<file path="config.mk">
export PLATFORM = ihp-sg13g2
export DESIGN_NAME = accum_window
export DESIGN_NICKNAME = d
export VERILOG_FILES = /design/src/rtl/accum_window.sv
export SDC_FILE = /design/constraint.sdc
export NUM_CORES = 1
export LEC_CHECK = 0
export ABC_AREA = 1
export BUFFER_PORTS_ARGS = -buffer_cell sg13g2_buf_4
export CAP_MARGIN = 20
export CORE_MARGIN = 20
export CORE_UTILIZATION = 40
export DETAILED_ROUTE_END_ITERATION = 8
export GPL_ROUTABILITY_DRIVEN = 0
export SYNTH_ARGS = -nofsm -noshare
export SYNTH_HDL_FRONTEND = slang
export SYNTH_SLANG_ARGS = --single-unit
</file>
<file path="constraint.sdc">
create_clock -name clk -period 1.94 [get_ports clk]
set_input_delay 0.582 -clock clk [delete_from_list [all_inputs] [get_ports clk]]
set_output_delay 0.582 -clock clk [all_outputs]
set_load 0.01 [all_outputs]
</file>
<file path="src/rtl/accum_window.sv">
// accum_window: sums win_len unsigned samples per window, clamping at the
// maximum SUM_W-bit value, and holds the result until downstream accepts it.
//
// Handshakes: a transfer happens on a rising clk edge where valid and ready
// are both high; ready never depends combinationally on the same-side valid
// or on the other port. in_ready is low only while a result is held, so a
// result accept and the next window's first sample never share a cycle.
module accum_window #(
  parameter int IN_W  = 4,
  parameter int SUM_W = 8,
  parameter int LEN_W = 4
) (
  input  logic             clk,
  input  logic             rst_b,
  input  logic             in_valid,
  output logic             in_ready,
  input  logic [IN_W-1:0]  in_data,
  input  logic [LEN_W-1:0] win_len,
  output logic             out_valid,
  input  logic             out_ready,
  output logic [SUM_W-1:0] out_sum,
  output logic             out_ovf,
  output logic             busy,
  output logic [1:0]       state_dbg
);

  typedef enum logic [1:0] {
    IDLE  = 2'd0,
    ACCUM = 2'd1,
    HOLD  = 2'd2
  } state_e;

  localparam logic [LEN_W-1:0] LEN_ONE = 1;

  state_e           state_q, state_d;
  logic [SUM_W-1:0] acc_q, acc_d;
  logic [LEN_W-1:0] cnt_q, cnt_d;
  logic [LEN_W-1:0] len_q, len_d;
  logic             ovf_q, ovf_d;
  logic [SUM_W-1:0] out_sum_q, out_sum_d;
  logic             out_ovf_q, out_ovf_d;
  logic             out_valid_q, out_valid_d;
  logic             busy_q, busy_d;
  logic             in_ready_q, in_ready_d;

  logic             in_hs;
  logic [SUM_W:0]   sum_wide;
  logic [LEN_W-1:0] cnt_inc;
  logic [LEN_W-1:0] len_new;
  logic [SUM_W-1:0] data_ext;

  // Next-state and datapath: load on the first sample, accumulate with clamp,
  // and snapshot the result into the output registers when entering HOLD.
  always_comb begin
    state_d   = state_q;
    acc_d     = acc_q;
    cnt_d     = cnt_q;
    len_d     = len_q;
    ovf_d     = ovf_q;
    out_sum_d = out_sum_q;
    out_ovf_d = out_ovf_q;

    in_hs    = in_valid && in_ready_q;
    data_ext = {{(SUM_W-IN_W){1'b0}}, in_data};
    sum_wide = {1'b0, acc_q} + {1'b0, data_ext};
    cnt_inc  = cnt_q + LEN_ONE;
    len_new  = (win_len == '0) ? LEN_ONE : win_len;

    case (state_q)
      IDLE: begin
        if (in_hs) begin
          len_d = len_new;
          acc_d = data_ext;
          cnt_d = LEN_ONE;
          ovf_d = 1'b0;
          if (len_new == LEN_ONE) begin
            state_d   = HOLD;
            out_sum_d = data_ext;
            out_ovf_d = 1'b0;
          end else begin
            state_d = ACCUM;
          end
        end
      end
      ACCUM: begin
        if (in_hs) begin
          if (sum_wide[SUM_W]) begin
            acc_d = '1;
            ovf_d = 1'b1;
          end else begin
            acc_d = sum_wide[SUM_W-1:0];
          end
          cnt_d = cnt_inc;
          if (cnt_inc == len_q) begin
            state_d   = HOLD;
            out_sum_d = acc_d;
            out_ovf_d = ovf_d;
          end
        end
      end
      HOLD: begin
        if (out_ready) begin
          state_d = IDLE;
        end
      end
      default: state_d = IDLE;
    endcase

    out_valid_d = (state_d == HOLD);
    busy_d      = (state_d != IDLE);
    in_ready_d  = (state_d != HOLD);
  end

  // State and output registers; reset discards any partial window.
  always_ff @(posedge clk or negedge rst_b) begin
    if (!rst_b) begin
      state_q     <= IDLE;
      acc_q       <= '0;
      cnt_q       <= '0;
      len_q       <= LEN_ONE;
      ovf_q       <= 1'b0;
      out_sum_q   <= '0;
      out_ovf_q   <= 1'b0;
      out_valid_q <= 1'b0;
      busy_q      <= 1'b0;
      in_ready_q  <= 1'b1;
    end else begin
      state_q     <= state_d;
      acc_q       <= acc_d;
      cnt_q       <= cnt_d;
      len_q       <= len_d;
      ovf_q       <= ovf_d;
      out_sum_q   <= out_sum_d;
      out_ovf_q   <= out_ovf_d;
      out_valid_q <= out_valid_d;
      busy_q      <= busy_d;
      in_ready_q  <= in_ready_d;
    end
  end

  assign in_ready  = in_ready_q;
  assign out_valid = out_valid_q;
  assign out_sum   = out_sum_q;
  assign out_ovf   = out_ovf_q;
  assign busy      = busy_q;
  assign state_dbg = state_q;

endmodule

</file>
==> out/metrics.csv, run 1 <==
stage;metric;value;unit
run_status;status;complete, no violations;
place;pre-CTS setup slack;193;ps
yosys;Synth Net Count;194;
global_routing;vias in the first global route;1346;
global_routing;global-route wire length before repair;7.77;mm
yosys;number of standard cells after synthesis;182;
global_routing;antenna violations before repair;0;
route;wire length after detailed routing;4.70;mm
timing;worst hold-check slack;289;ps
setup_path;Reg2Reg Setup Slack;490;ps
timing;max-fanout violation count;0;
power_and_ir_drop;Static Leak;217;nW
die;count of pins on the block boundary;26;
setup_path;worst stage delay on the critical path;240;ps
timing;final worst path period need;1530;ps
yosys;flip-flop and latch count after synthesis;30;
setup_path;data arrival time of the critical path;1610;ps
cts;total of cells resized after clock tree synthesis;0;
yosys;Synth Flop Type;sg13g2_dfrbpq_1;
setup_path;Data required, critical path;2020;ps
cts;number of buffers added by the clock tree synthesis step;9;
timing;RSZ-0062 raised after global routing;no;
cts;root cell of the clock tree;sg13g2_buf_4;
global_routing;leftover overflow at the end of global routing;0;
die;Die Ht;123;um
setup_path;cell-by-cell trace of the critical path;buf_4 -> nand2_2 -> o21ai_1 -> nand2_1 -> nand2_2 -> nand2_2 -> nand2_2 -> nand4_1 -> nand2b_1 -> nand2_1 -> o21ai_1;
timing;worst max-slew margin expressed relative to the limit;89.1;%
yosys;Yosys warning total;1;
cts;maximum count of clock buffers along a single path;2;
die;horizontal die dimension;123;um
timing;Setup Viol. Count Final;0;
route;antenna-violating nets left;0;
die;n_taps;0;
worst_hold_path;number of instances on the worst hold path;2;
layout;Fill cells;394;
timing;Final Hold Violating Endpoints;0;
route;Routed wire per std cell;20.8;um
setup_path;start point of the critical path;in_data[0];
global_routing;most crowded layer after global routing;Metal2;
layout;Area Growth Syn to Fin;20.3;%
route;first-pass iteration count of the detailed router;4;
timing;max-slew violation count;0;
setup_path;worst reg2reg startpoint;cnt_q[0];
yosys;sequential-to-total area share from yosys stat;53.3;%
route;drt via density;5.55;
global_routing;Metal3 capacity usage during global routing;7.80;%
die;number of placement rows;21;
cts;H-Tree Level Count;3;
timing;crit share post-route;78.9;%
worst_hold_path;worst hold-check path type;reg2reg;
layout;register area;0.00147;mm2
cts;clock tree from TritonCTS;built;
yosys;count of unique library cells instantiated by Yosys;18;
die;starting density of the core;42.1;%
setup_path;FF-to-FF path depth;8;
yosys;top cells by area in the synthesized netlist;sg13g2_dfrbpq_1, sg13g2_nand2_1, sg13g2_nand3_1;
setup_path;type of the worst setup path;in2reg;
cts;CTS sink count;30;
cts;CTS clock-pin slew for the worst setup and hold paths;30;ps
timing;Setup Total Neg Slack;0;ps
worst_hold_path;start point of the worst min-delay path;out_ovf;
cts;clock network latency to the later pin of the worst-skew pair;220;ps
layout;fraction of layout cells with a size suffix above 1;17.7;%
setup_path;kind of end point of the critical path;register;
setup_path;cell type with the highest occurrence count on the critical path;sg13g2_nand2_2;
layout;area of the multi-input gates;0.00116;mm2
die;DIE AREA;0.0151;mm2
route;DR iter-0 viols;13;
global_routing;pin count of the biggest net entering global routing;9;
timing;highest attainable clock frequency;0.653;GHz
timing;Slew @ Worst Pin;274;ps
global_routing;combined global-route utilization of all metal layers;4.65;%
power_and_ir_drop;Worst IR Drop VDD;7.63;mV
setup_path;cell with the largest stage delay on the worst path;sg13g2_nand4_1;
timing;Clock Skew;3.37;ps
setup_path;highest net fanout along the worst path;6;
yosys;syn avg cell area;15.2;um2
cts;setup repair bufs after CTS;0;
route;overall via count from detail_route;1254;
route;residual DRC count;0;
setup_path;Setup crit start kind;primary input;
layout;diode insertion count for antenna repair;0;
global_routing;Metal4 Use GR;0;%
place;DP Wirelength;3.66;mm
yosys;post-synth top area cell;sg13g2_dfrbpq_1;
global_routing;global-route Metal2 utilization;11.2;%
die;area inside the core boundary;0.00655;mm2
cts;count of hold buffers inserted by post-cts repair;0;
timing;final setup margin;409;ps
power_and_ir_drop;ratio of total power to cell area;745;mW/mm2
flow_run;total of max-cap violations;0;
yosys;Mapped Area;0.00276;mm2
yosys;area share of the largest cell type after synthesis;53.3;%
place;Port-buffer cells;25;
layout;Final Net Count;238;
## flip-flops by register name, summed over array words and instances, names as in the netlist
register   count
acc_q          8
busy           1
cnt_q          4
in_ready       1
len_q          4
out_ovf        1
out_sum        8
ovf_q          1
state_dbg      2
## synth_stat cells, types with 2 or more instances
| library cell | n |
|---|---|
| sg13g2_nand4_1 | 2 |
| sg13g2_nand3_1 | 18 |
| sg13g2_o21ai_1 | 13 |
| sg13g2_dfrbpq_1 | 30 |
| sg13g2_nor3_1 | 2 |
| sg13g2_buf_1 | 3 |
| sg13g2_inv_1 | 16 |
| sg13g2_nand2b_1 | 6 |
| sg13g2_xor2_1 | 4 |
| sg13g2_nand2_1 | 45 |
| sg13g2_a21oi_1 | 8 |
| sg13g2_nor2_1 | 18 |
| sg13g2_nand2_2 | 4 |
| sg13g2_xnor2_1 | 9 |
## critical path: cells and delay by family
family | cells | cell delay [ps]
buffers and inverters | 1 | 70
AND/OR/NAND/NOR | 8 | 690
AO/OA/AOI/OAI | 2 | 250
## kinds of logic (layout without fill, tap and decap cells)
family	Yosys count	in the layout	synth area share, %
AND/OR/NAND/NOR	96	96	27.9
flip-flops	30	30	53.3
AO/OA/AOI/OAI	22	22	7.43
buffers and inverters	21	65	4.54
XOR/XNOR	13	13	6.84
## layout by cell type (no fill, tap or decap)
master           instances
sg13g2_nand2b_1          6
sg13g2_nor3_1            2
sg13g2_nand4_1           2
sg13g2_buf_1            12
sg13g2_nand2_1          45
sg13g2_xnor2_1           9
sg13g2_dfrbpq_1         30
sg13g2_a21oi_1           8
sg13g2_buf_4            34
sg13g2_inv_2             1
sg13g2_nand2_2           4
sg13g2_o21ai_1          13
sg13g2_nor2_1           18
sg13g2_nand3_1          18
sg13g2_nand3b_1          1
sg13g2_inv_1            18
sg13g2_a21oi_2           1
sg13g2_xor2_1            4
## layer usage
layer   up-vias  wire, um
Metal1      698         -
Metal2      548      2480
Metal3        8      2160
Metal4        0        53
Metal5        -         0
## final cells by class
type	count	area share, %
inverters	17	2.84
repair buffers	37	13.6
clock buffers	9	3.93
clock inverters	2	0.328
flip-flops and latches	30	44.3
multi-input cells	131	35.1
## where the power goes
group	internal [W]	switching, W	total, W
Sequential	0.00120	0.000118	0.00131
Clock	0.000172	0.000142	0.000314
Combinational	0.000382	0.000464	0.000846
Total	0.00175	0.000724	0.00247
## stage by stage
step	power, W	cell area (um2)	utilization (%)	std cells
floorplan	0.00185	2760	-	182
global placement	0.00217	3180	48.5	215
detailed placement	0.00218	3180	48.5	215
CTS	0.00250	3320	50.7	226
global route	0.00265	3320	50.7	226
finish	0.00247	3320	50.7	226
## worst paths after layout
check | to
min in group asynchronous | acc_q[2]
worst min-delay path | out_ovf
worst max-delay path | ovf_q
worst max register to register | out_sum[5]
worst min register to register | out_ovf
max in group asynchronous | cnt_q[0]
(Power assumes the default switching activity.)
==> run 2: changes to the inputs <==
==> constraint.sdc (replaced) <==
create_clock -name clk -period 1.54 [get_ports clk]
set_input_delay 0.462 -clock clk [delete_from_list [all_inputs] [get_ports clk]]
set_output_delay 0.462 -clock clk [all_outputs]
set_load 0.01 [all_outputs]
==> run 2 against run 1 <==
Net effect:
- sequential cell count is the same
- final area rose by 1.1%
- clock power grew 28%
- non-clock buffer count increased by 5
- wire length is 2.6% higher
- sequential share of layout area decreased by 0.50 points
- sequential power rose by 26%
- worst setup slack got worse by 220 ps
==> out/metrics.csv, run 2 (same netlist as run 1, synthesis figures left out) <==
stage;metric;value;unit
die;starting density of the core;42.1;%
global_routing;Metal3 capacity usage during global routing;8.12;%
place;Port-buffer cells;25;
setup_path;cell with the largest stage delay on the worst path;sg13g2_dfrbpq_1;
cts;CTS clock-pin slew for the worst setup and hold paths;40;ps
global_routing;leftover overflow at the end of global routing;0;
setup_path;kind of end point of the critical path;register;
layout;Final Net Count;243;
global_routing;vias in the first global route;1354;
timing;final setup margin;189;ps
layout;diode insertion count for antenna repair;0;
power_and_ir_drop;Worst IR Drop VDD;6.98;mV
layout;most frequent cells in the layout;sg13g2_nand2_1, sg13g2_buf_4, sg13g2_dfrbpq_1;
layout;post-layout utilization of the core;51.2;%
setup_path;type of the worst setup path;reg2reg;
global_routing;global-route Metal2 utilization;11.1;%
layout;commonest non-fill, non-tap cell in the layout;sg13g2_nand2_1;
die;DIE AREA;0.0151;mm2
setup_path;Data required, critical path;1650;ps
route;detailed-routing wirelength on Metal2;2.41;mm
cts;root cell of the clock tree;sg13g2_buf_4;
timing;final worst path period need;1350;ps
cts;maximum count of clock buffers along a single path;2;
route;overall via count from detail_route;1277;
place;DP Wirelength;3.81;mm
global_routing;combined global-route utilization of all metal layers;4.72;%
cts;number of buffers added by the clock tree synthesis step;9;
setup_path;data arrival time of the critical path;1460;ps
place;pre-CTS setup slack;-11.3;ps
timing;Setup Total Neg Slack;0;ps
timing;worst max-slew margin expressed relative to the limit;89.2;%
timing;Clock Skew;3.78;ps
die;horizontal die dimension;123;um
timing;Slew @ Worst Pin;271;ps
setup_path;number of buffers and inverters on the critical path;2;
route;wire length after detailed routing;4.82;mm
timing;max-slew violation count;0;
flow_run;total of max-cap violations;0;
route;DR WL Metal3;2.37;mm
route;DR iter-0 viols;24;
global_routing;global-route wire length before repair;7.83;mm
setup_path;highest net fanout along the worst path;7;
run_status;status;complete, no violations;
setup_path;worst stage delay on the critical path;250;ps
die;count of pins on the block boundary;26;
power_and_ir_drop;Static Leak;215;nW
die;n_taps;0;
die;area inside the core boundary;0.00655;mm2
timing;highest attainable clock frequency;0.740;GHz
die;Die Ht;123;um
route;residual DRC count;0;
global_routing;pin count of the biggest net entering global routing;9;
global_routing;most crowded layer after global routing;Metal2;
setup_path;Setup crit start kind;register;
timing;RSZ-0062 raised after global routing;no;
cts;count of hold buffers inserted by post-cts repair;0;
cts;clock tree from TritonCTS;built;
power_and_ir_drop;ratio of total power to cell area;935;mW/mm2
route;drt via density;5.53;
global_routing;Metal4 Use GR;0;%
timing;Final Hold Violating Endpoints;0;
timing;Setup Viol. Count Final;0;
cts;H-Tree Level Count;3;
timing;crit share post-route;87.7;%
setup_path;Top delay family on crit path;simple AND/OR/NAND/NOR gates;
cts;CTS sink count;30;
power_and_ir_drop;total chip power;0.00314;W
layout;Area Growth Syn to Fin;21.7;%
global_routing;antenna violations before repair;0;
route;DR WL Metal4;44;um
timing;max-fanout violation count;0;
layout;fraction of layout cells with a size suffix above 1;17.7;%
setup_path;cell-by-cell trace of the critical path;nand3_1 -> xnor2_1 -> xnor2_1 -> nand3_1 -> a21oi_2 -> inv_2 -> buf_1 -> nand2_1 -> nand2_1;
route;Routed wire per std cell;20.9;um
route;first-pass iteration count of the detailed router;4;
cts;clock network latency to the later pin of the worst-skew pair;220;ps
die;number of placement rows;21;
worst_hold_path;worst hold-check path type;reg2reg;
route;antenna-violating nets left;0;
run 2: what timing repair did:
item	4_1_cts	5_1_grt
setup buffers	0	1
endpoints found under the setup margin	0	4
gates resized for setup	0	0
run 2: tightest hold or removal path: stages (launching register included):
cell and delay (ps):
sg13g2_dfrbpq_1 180, sg13g2_nand2_1 40, sg13g2_nand2_1 40
run 2: stage by stage:
step | cells | instance area (um2) | hold WS (ps)
2_1_floorplan | 182 | 2760 | 266
3_3_place_gp | 219 | 3210 | 284
3_5_place_dp | 219 | 3210 | 284
4_1_cts | 230 | 3350 | 296
5_1_grt | 231 | 3360 | 309
6_report | 231 | 3360 | 294
run 2: worst paths after layout:
kind | startpoint | end | slack [ps] | depth (start not counted)
min | out_sum[3] | out_sum[3] | 290 | 2
max reg2reg | cnt_q[0] | out_sum[2] | 190 | 9
min reg2reg | out_sum[3] | out_sum[3] | 290 | 2
max | cnt_q[0] | out_sum[2] | 190 | 9
max in group asynchronous | rst_b | len_q[0] | 800 | 2
min in group asynchronous | rst_b | acc_q[3] | 450 | 1
run 2: power breakdown:
group          internal (W)  total (W)  switching (W)
combinational      0.000492    0.00109       0.000599
sequential          0.00151    0.00165       0.000144
clock              0.000217   0.000401       0.000184
total               0.00221    0.00314       0.000927
run 2: metal layers:
metal / vias up / part of all wire, %
Metal5: - / 0
Metal2: 560 / 50
Metal3: 10 / 49
Metal4: 0 / 0.91
Metal1: 707 / -
run 2: final cells by class:
| class | count | area [um2] |
|---|---|---|
| clock buffers | 9 | 131 |
| clock inverters | 2 | 10.9 |
| fillers | 391 | 3200 |
| inverters | 17 | 94.3 |
| multi-input cells | 131 | 1160 |
| flip-flops and latches | 30 | 1470 |
| repair buffers | 42 | 488 |
==> run 3: changes to the inputs <==
--- a/config.mk
+++ b/config.mk
@@ -5,7 +5,6 @@
 export SDC_FILE = /design/constraint.sdc
 export NUM_CORES = 1
 export LEC_CHECK = 0
-export ABC_AREA = 1
 export BUFFER_PORTS_ARGS = -buffer_cell sg13g2_buf_4
 export CAP_MARGIN = 20
 export CORE_MARGIN = 20
==> run 3 against run 2 <==
Net effect:
- worst setup slack worse by 17 ps
- largest cell class is now multi-input combinational cells
- synthesized area rose by 22%
- largest power group unchanged
- clock power grew 3%
- critical path depth is the same
- non-clock buffer count increased by 27
- global-route usage grew 0.72 points
- sequential cell count is the same
- sequential share of layout area fell by 7.8 points
- synthesized cell count rose by 22%
- sequential power decreased by 7%
- final area up 22%
==> out/metrics.csv, run 3 <==
stage;metric;value;unit
place;pre-CTS setup slack;-42.7;ps
route;drt via density;6.04;
timing;max-slew violation count;0;
setup_path;kind of end point of the critical path;register;
layout;Final Net Count;302;
layout;most frequent cells in the layout;sg13g2_buf_1, sg13g2_buf_4, sg13g2_dfrbpq_1, sg13g2_nand2_1, sg13g2_o21ai_1;
power_and_ir_drop;Worst IR Drop VDD;8.12;mV
setup_path;Data required, critical path;1640;ps
yosys;syn avg cell area;15.1;um2
yosys;synth cell count leaders;sg13g2_dfrbpq_1, sg13g2_nand2_1, sg13g2_o21ai_1, sg13g2_nor2_1, sg13g2_inv_1;
worst_hold_path;worst hold-check path type;reg2reg;
yosys;Synth Flop Type;sg13g2_dfrbpq_1;
global_routing;antenna violations before repair;0;
cts;root cell of the clock tree;sg13g2_buf_4;
timing;crit share post-route;88.8;%
setup_path;data arrival time of the critical path;1470;ps
global_routing;combined global-route utilization of all metal layers;5.44;%
flow_run;total of max-cap violations;0;
layout;diode insertion count for antenna repair;0;
timing;worst hold-check slack;285;ps
setup_path;type of the worst setup path;in2reg;
yosys;most used standard cell by instance count after synthesis;sg13g2_dfrbpq_1;
die;starting density of the core;42.4;%
route;Routed wire per std cell;22.4;um
layout;register area;0.00147;mm2
yosys;number of standard cells after synthesis;222;
route;overall via count from detail_route;1751;
yosys;sequential-to-total area share from yosys stat;43.7;%
setup_path;logic depth of the worst setup path including buffers;9;
cts;clock network latency to the later pin of the worst-skew pair;220;ps
place;Port-buffer cells;25;
timing;Clock Skew;7.77;ps
yosys;top cells by area in the synthesized netlist;sg13g2_dfrbpq_1, sg13g2_o21ai_1, sg13g2_nand2_1;
route;wire length after detailed routing;6.49;mm
cts;number of buffers added by the clock tree synthesis step;9;
layout;non-filler cells, final;290;
cts;count of hold buffers inserted by post-cts repair;0;
cts;CTS clock-pin slew for the worst setup and hold paths;40;ps
power_and_ir_drop;ratio of total power to cell area;751;mW/mm2
cts;total of cells resized after clock tree synthesis;0;
global_routing;leftover overflow at the end of global routing;0;
timing;final setup margin;172;ps
layout;final design instance area without fill;0.00409;mm2
layout;Area Growth Syn to Fin;21.8;%
place;DP Wirelength;5.07;mm
timing;worst max-slew margin expressed relative to the limit;88.3;%
setup_path;number of buffers and inverters on the critical path;3;
yosys;area share of the largest cell type after synthesis;43.7;%
global_routing;pin count of the biggest net entering global routing;9;
die;DIE AREA;0.0173;mm2
power_and_ir_drop;total chip power;0.00307;W
die;number of placement rows;23;
setup_path;cell with the largest stage delay on the worst path;sg13g2_o21ai_1;
route;residual DRC count;0;
place;number of placed instances with taps included;279;
setup_path;FF-to-FF path depth;8;
timing;RSZ-0062 raised after global routing;no;
run_status;status;complete, no violations;
cts;H-Tree Level Count;3;
timing;final worst path period need;1370;ps
setup_path;capture instance of the worst register-to-register path;out_sum[6];
yosys;count of unique library cells instantiated by Yosys;31;
die;n_taps;0;
die;horizontal die dimension;132;um
cts;clock tree from TritonCTS;built;
layout;Fill cells;487;
cts;maximum count of clock buffers along a single path;2;
yosys;post-synth top area cell;sg13g2_dfrbpq_1;
setup_path;Top delay family on crit path;compound AO/OA/AOI/OAI gates;
global_routing;global-route wire length before repair;10.6;mm
setup_path;start point of the critical path;in_data[1];
setup_path;Setup crit start kind;primary input;
setup_path;highest net fanout along the worst path;4;
setup_path;worst stage delay on the critical path;170;ps
global_routing;vias in the first global route;1786;
setup_path;Reg2Reg Setup Slack;190;ps
timing;Final Hold Violating Endpoints;0;
yosys;flip-flop and latch count after synthesis;30;
layout;commonest non-fill, non-tap cell in the layout;sg13g2_buf_1;
layout;area of the multi-input gates;0.00166;mm2
cts;setup repair bufs after CTS;0;
timing;max-fanout violation count;0;
yosys;Mapped Area;0.00336;mm2
timing;Slew @ Worst Pin;292;ps
die;area inside the core boundary;0.00793;mm2
setup_path;worst reg2reg startpoint;cnt_q[2];
place;area after detailed placement;0.00395;mm2
yosys;Synth Net Count;234;
die;Die Ht;132;um
setup_path;Critical Path Sink;acc_q[3];
power_and_ir_drop;Static Leak;257;nW
die;count of pins on the block boundary;26;
cts;CTS sink count;30;
route;first-pass iteration count of the detailed router;4;
route;DR iter-0 viols;102;
layout;fraction of layout cells with a size suffix above 1;16.2;%
yosys;Yosys warning total;1;
timing;Setup Viol. Count Final;0;
route;antenna-violating nets left;0;
timing;highest attainable clock frequency;0.731;GHz
setup_path;cell-by-cell trace of the critical path;buf_4 -> a22oi_1 -> buf_2 -> o21ai_1 -> nand2_1 -> buf_1 -> mux2_1 -> o21ai_1 -> a22oi_1;
==> run 3: cell types whose count changed after synthesis, moves of 5 or more <==
cell             delta
sg13g2_a21o_1       +7
sg13g2_a221oi_1     +7
sg13g2_a22oi_1      +5
sg13g2_buf_4        +6
sg13g2_mux2_1       +5
sg13g2_nand2_1     -16
sg13g2_nand2b_1     -5
sg13g2_nand3_1     -11
sg13g2_nor3_1       +5
sg13g2_nor4_1       +5
sg13g2_o21ai_1     +13
sg13g2_xnor2_1      -5
==> run 3: cell families after synthesis <==
kind of cell | share of synthesized area [%]
AO/OA/AOI/OAI | 17.5
multiplexers | 2.70
XOR/XNOR | 3.46
buffers and inverters | 6.75
flip-flops | 43.7
AND/OR/NAND/NOR | 25.8
==> run 3: how the worst min path moves through the flow <==
stage	start	end	slack (ps)	depth (start not counted)
3_3_place_gp	out_ovf	out_ovf	280	2
6_report	out_sum[5]	out_sum[5]	290	2
3_5_place_dp	out_sum[5]	out_sum[5]	280	2
5_1_grt	ovf_q	ovf_q	300	2
2_1_floorplan	ovf_q	ovf_q	260	2
4_1_cts	out_sum[5]	out_sum[5]	290	2
==> run 3: report_power, final <==
part | switching (W) | internal (W)
clock network | 0.000196 | 0.000217
registers | 0.000141 | 0.00140
logic | 0.000588 | 0.000535
total | 0.000925 | 0.00215
==> run 3: per-layer routing <==
layer,share of wire (%),vias to the layer above,track usage [%],wire (um)
Metal1,-,943,-,-
Metal2,54,785,13.9,3500
Metal3,44,23,8.51,2870
Metal4,1.9,0,0,126
Metal5,0,-,0,0
==> run 3: final cells by class <==
| type | count | share of cell area [%] |
|---|---|---|
| clock buffer | 9 | 3.19 |
| inverter | 14 | 1.86 |
| clock inverter | 2 | 0.266 |
| sequential | 30 | 35.9 |
| timing repair buffer | 69 | 18.1 |
| multi-input combinational | 166 | 40.7 |
==> run 3: metrics by stage <==
stage / util (%) / setup TNS (ps)
after global routing: 51.6 / 0
after CTS: 51.6 / 0
after global placement: 49.8 / -46.3
after floorplan: - / 0
final: 51.6 / 0
after detailed placement: 49.8 / -144
==> run 3: worst reg2reg max path, stage by stage, from the launching register on <==
cell and delay, ps:
sg13g2_dfrbpq_1 230, sg13g2_xor2_1 190, sg13g2_or4_1 150, sg13g2_nand3_1 90
sg13g2_a22oi_1 130, sg13g2_buf_8 120, sg13g2_buf_1 170, sg13g2_nand2_1 100
sg13g2_o21ai_1 40
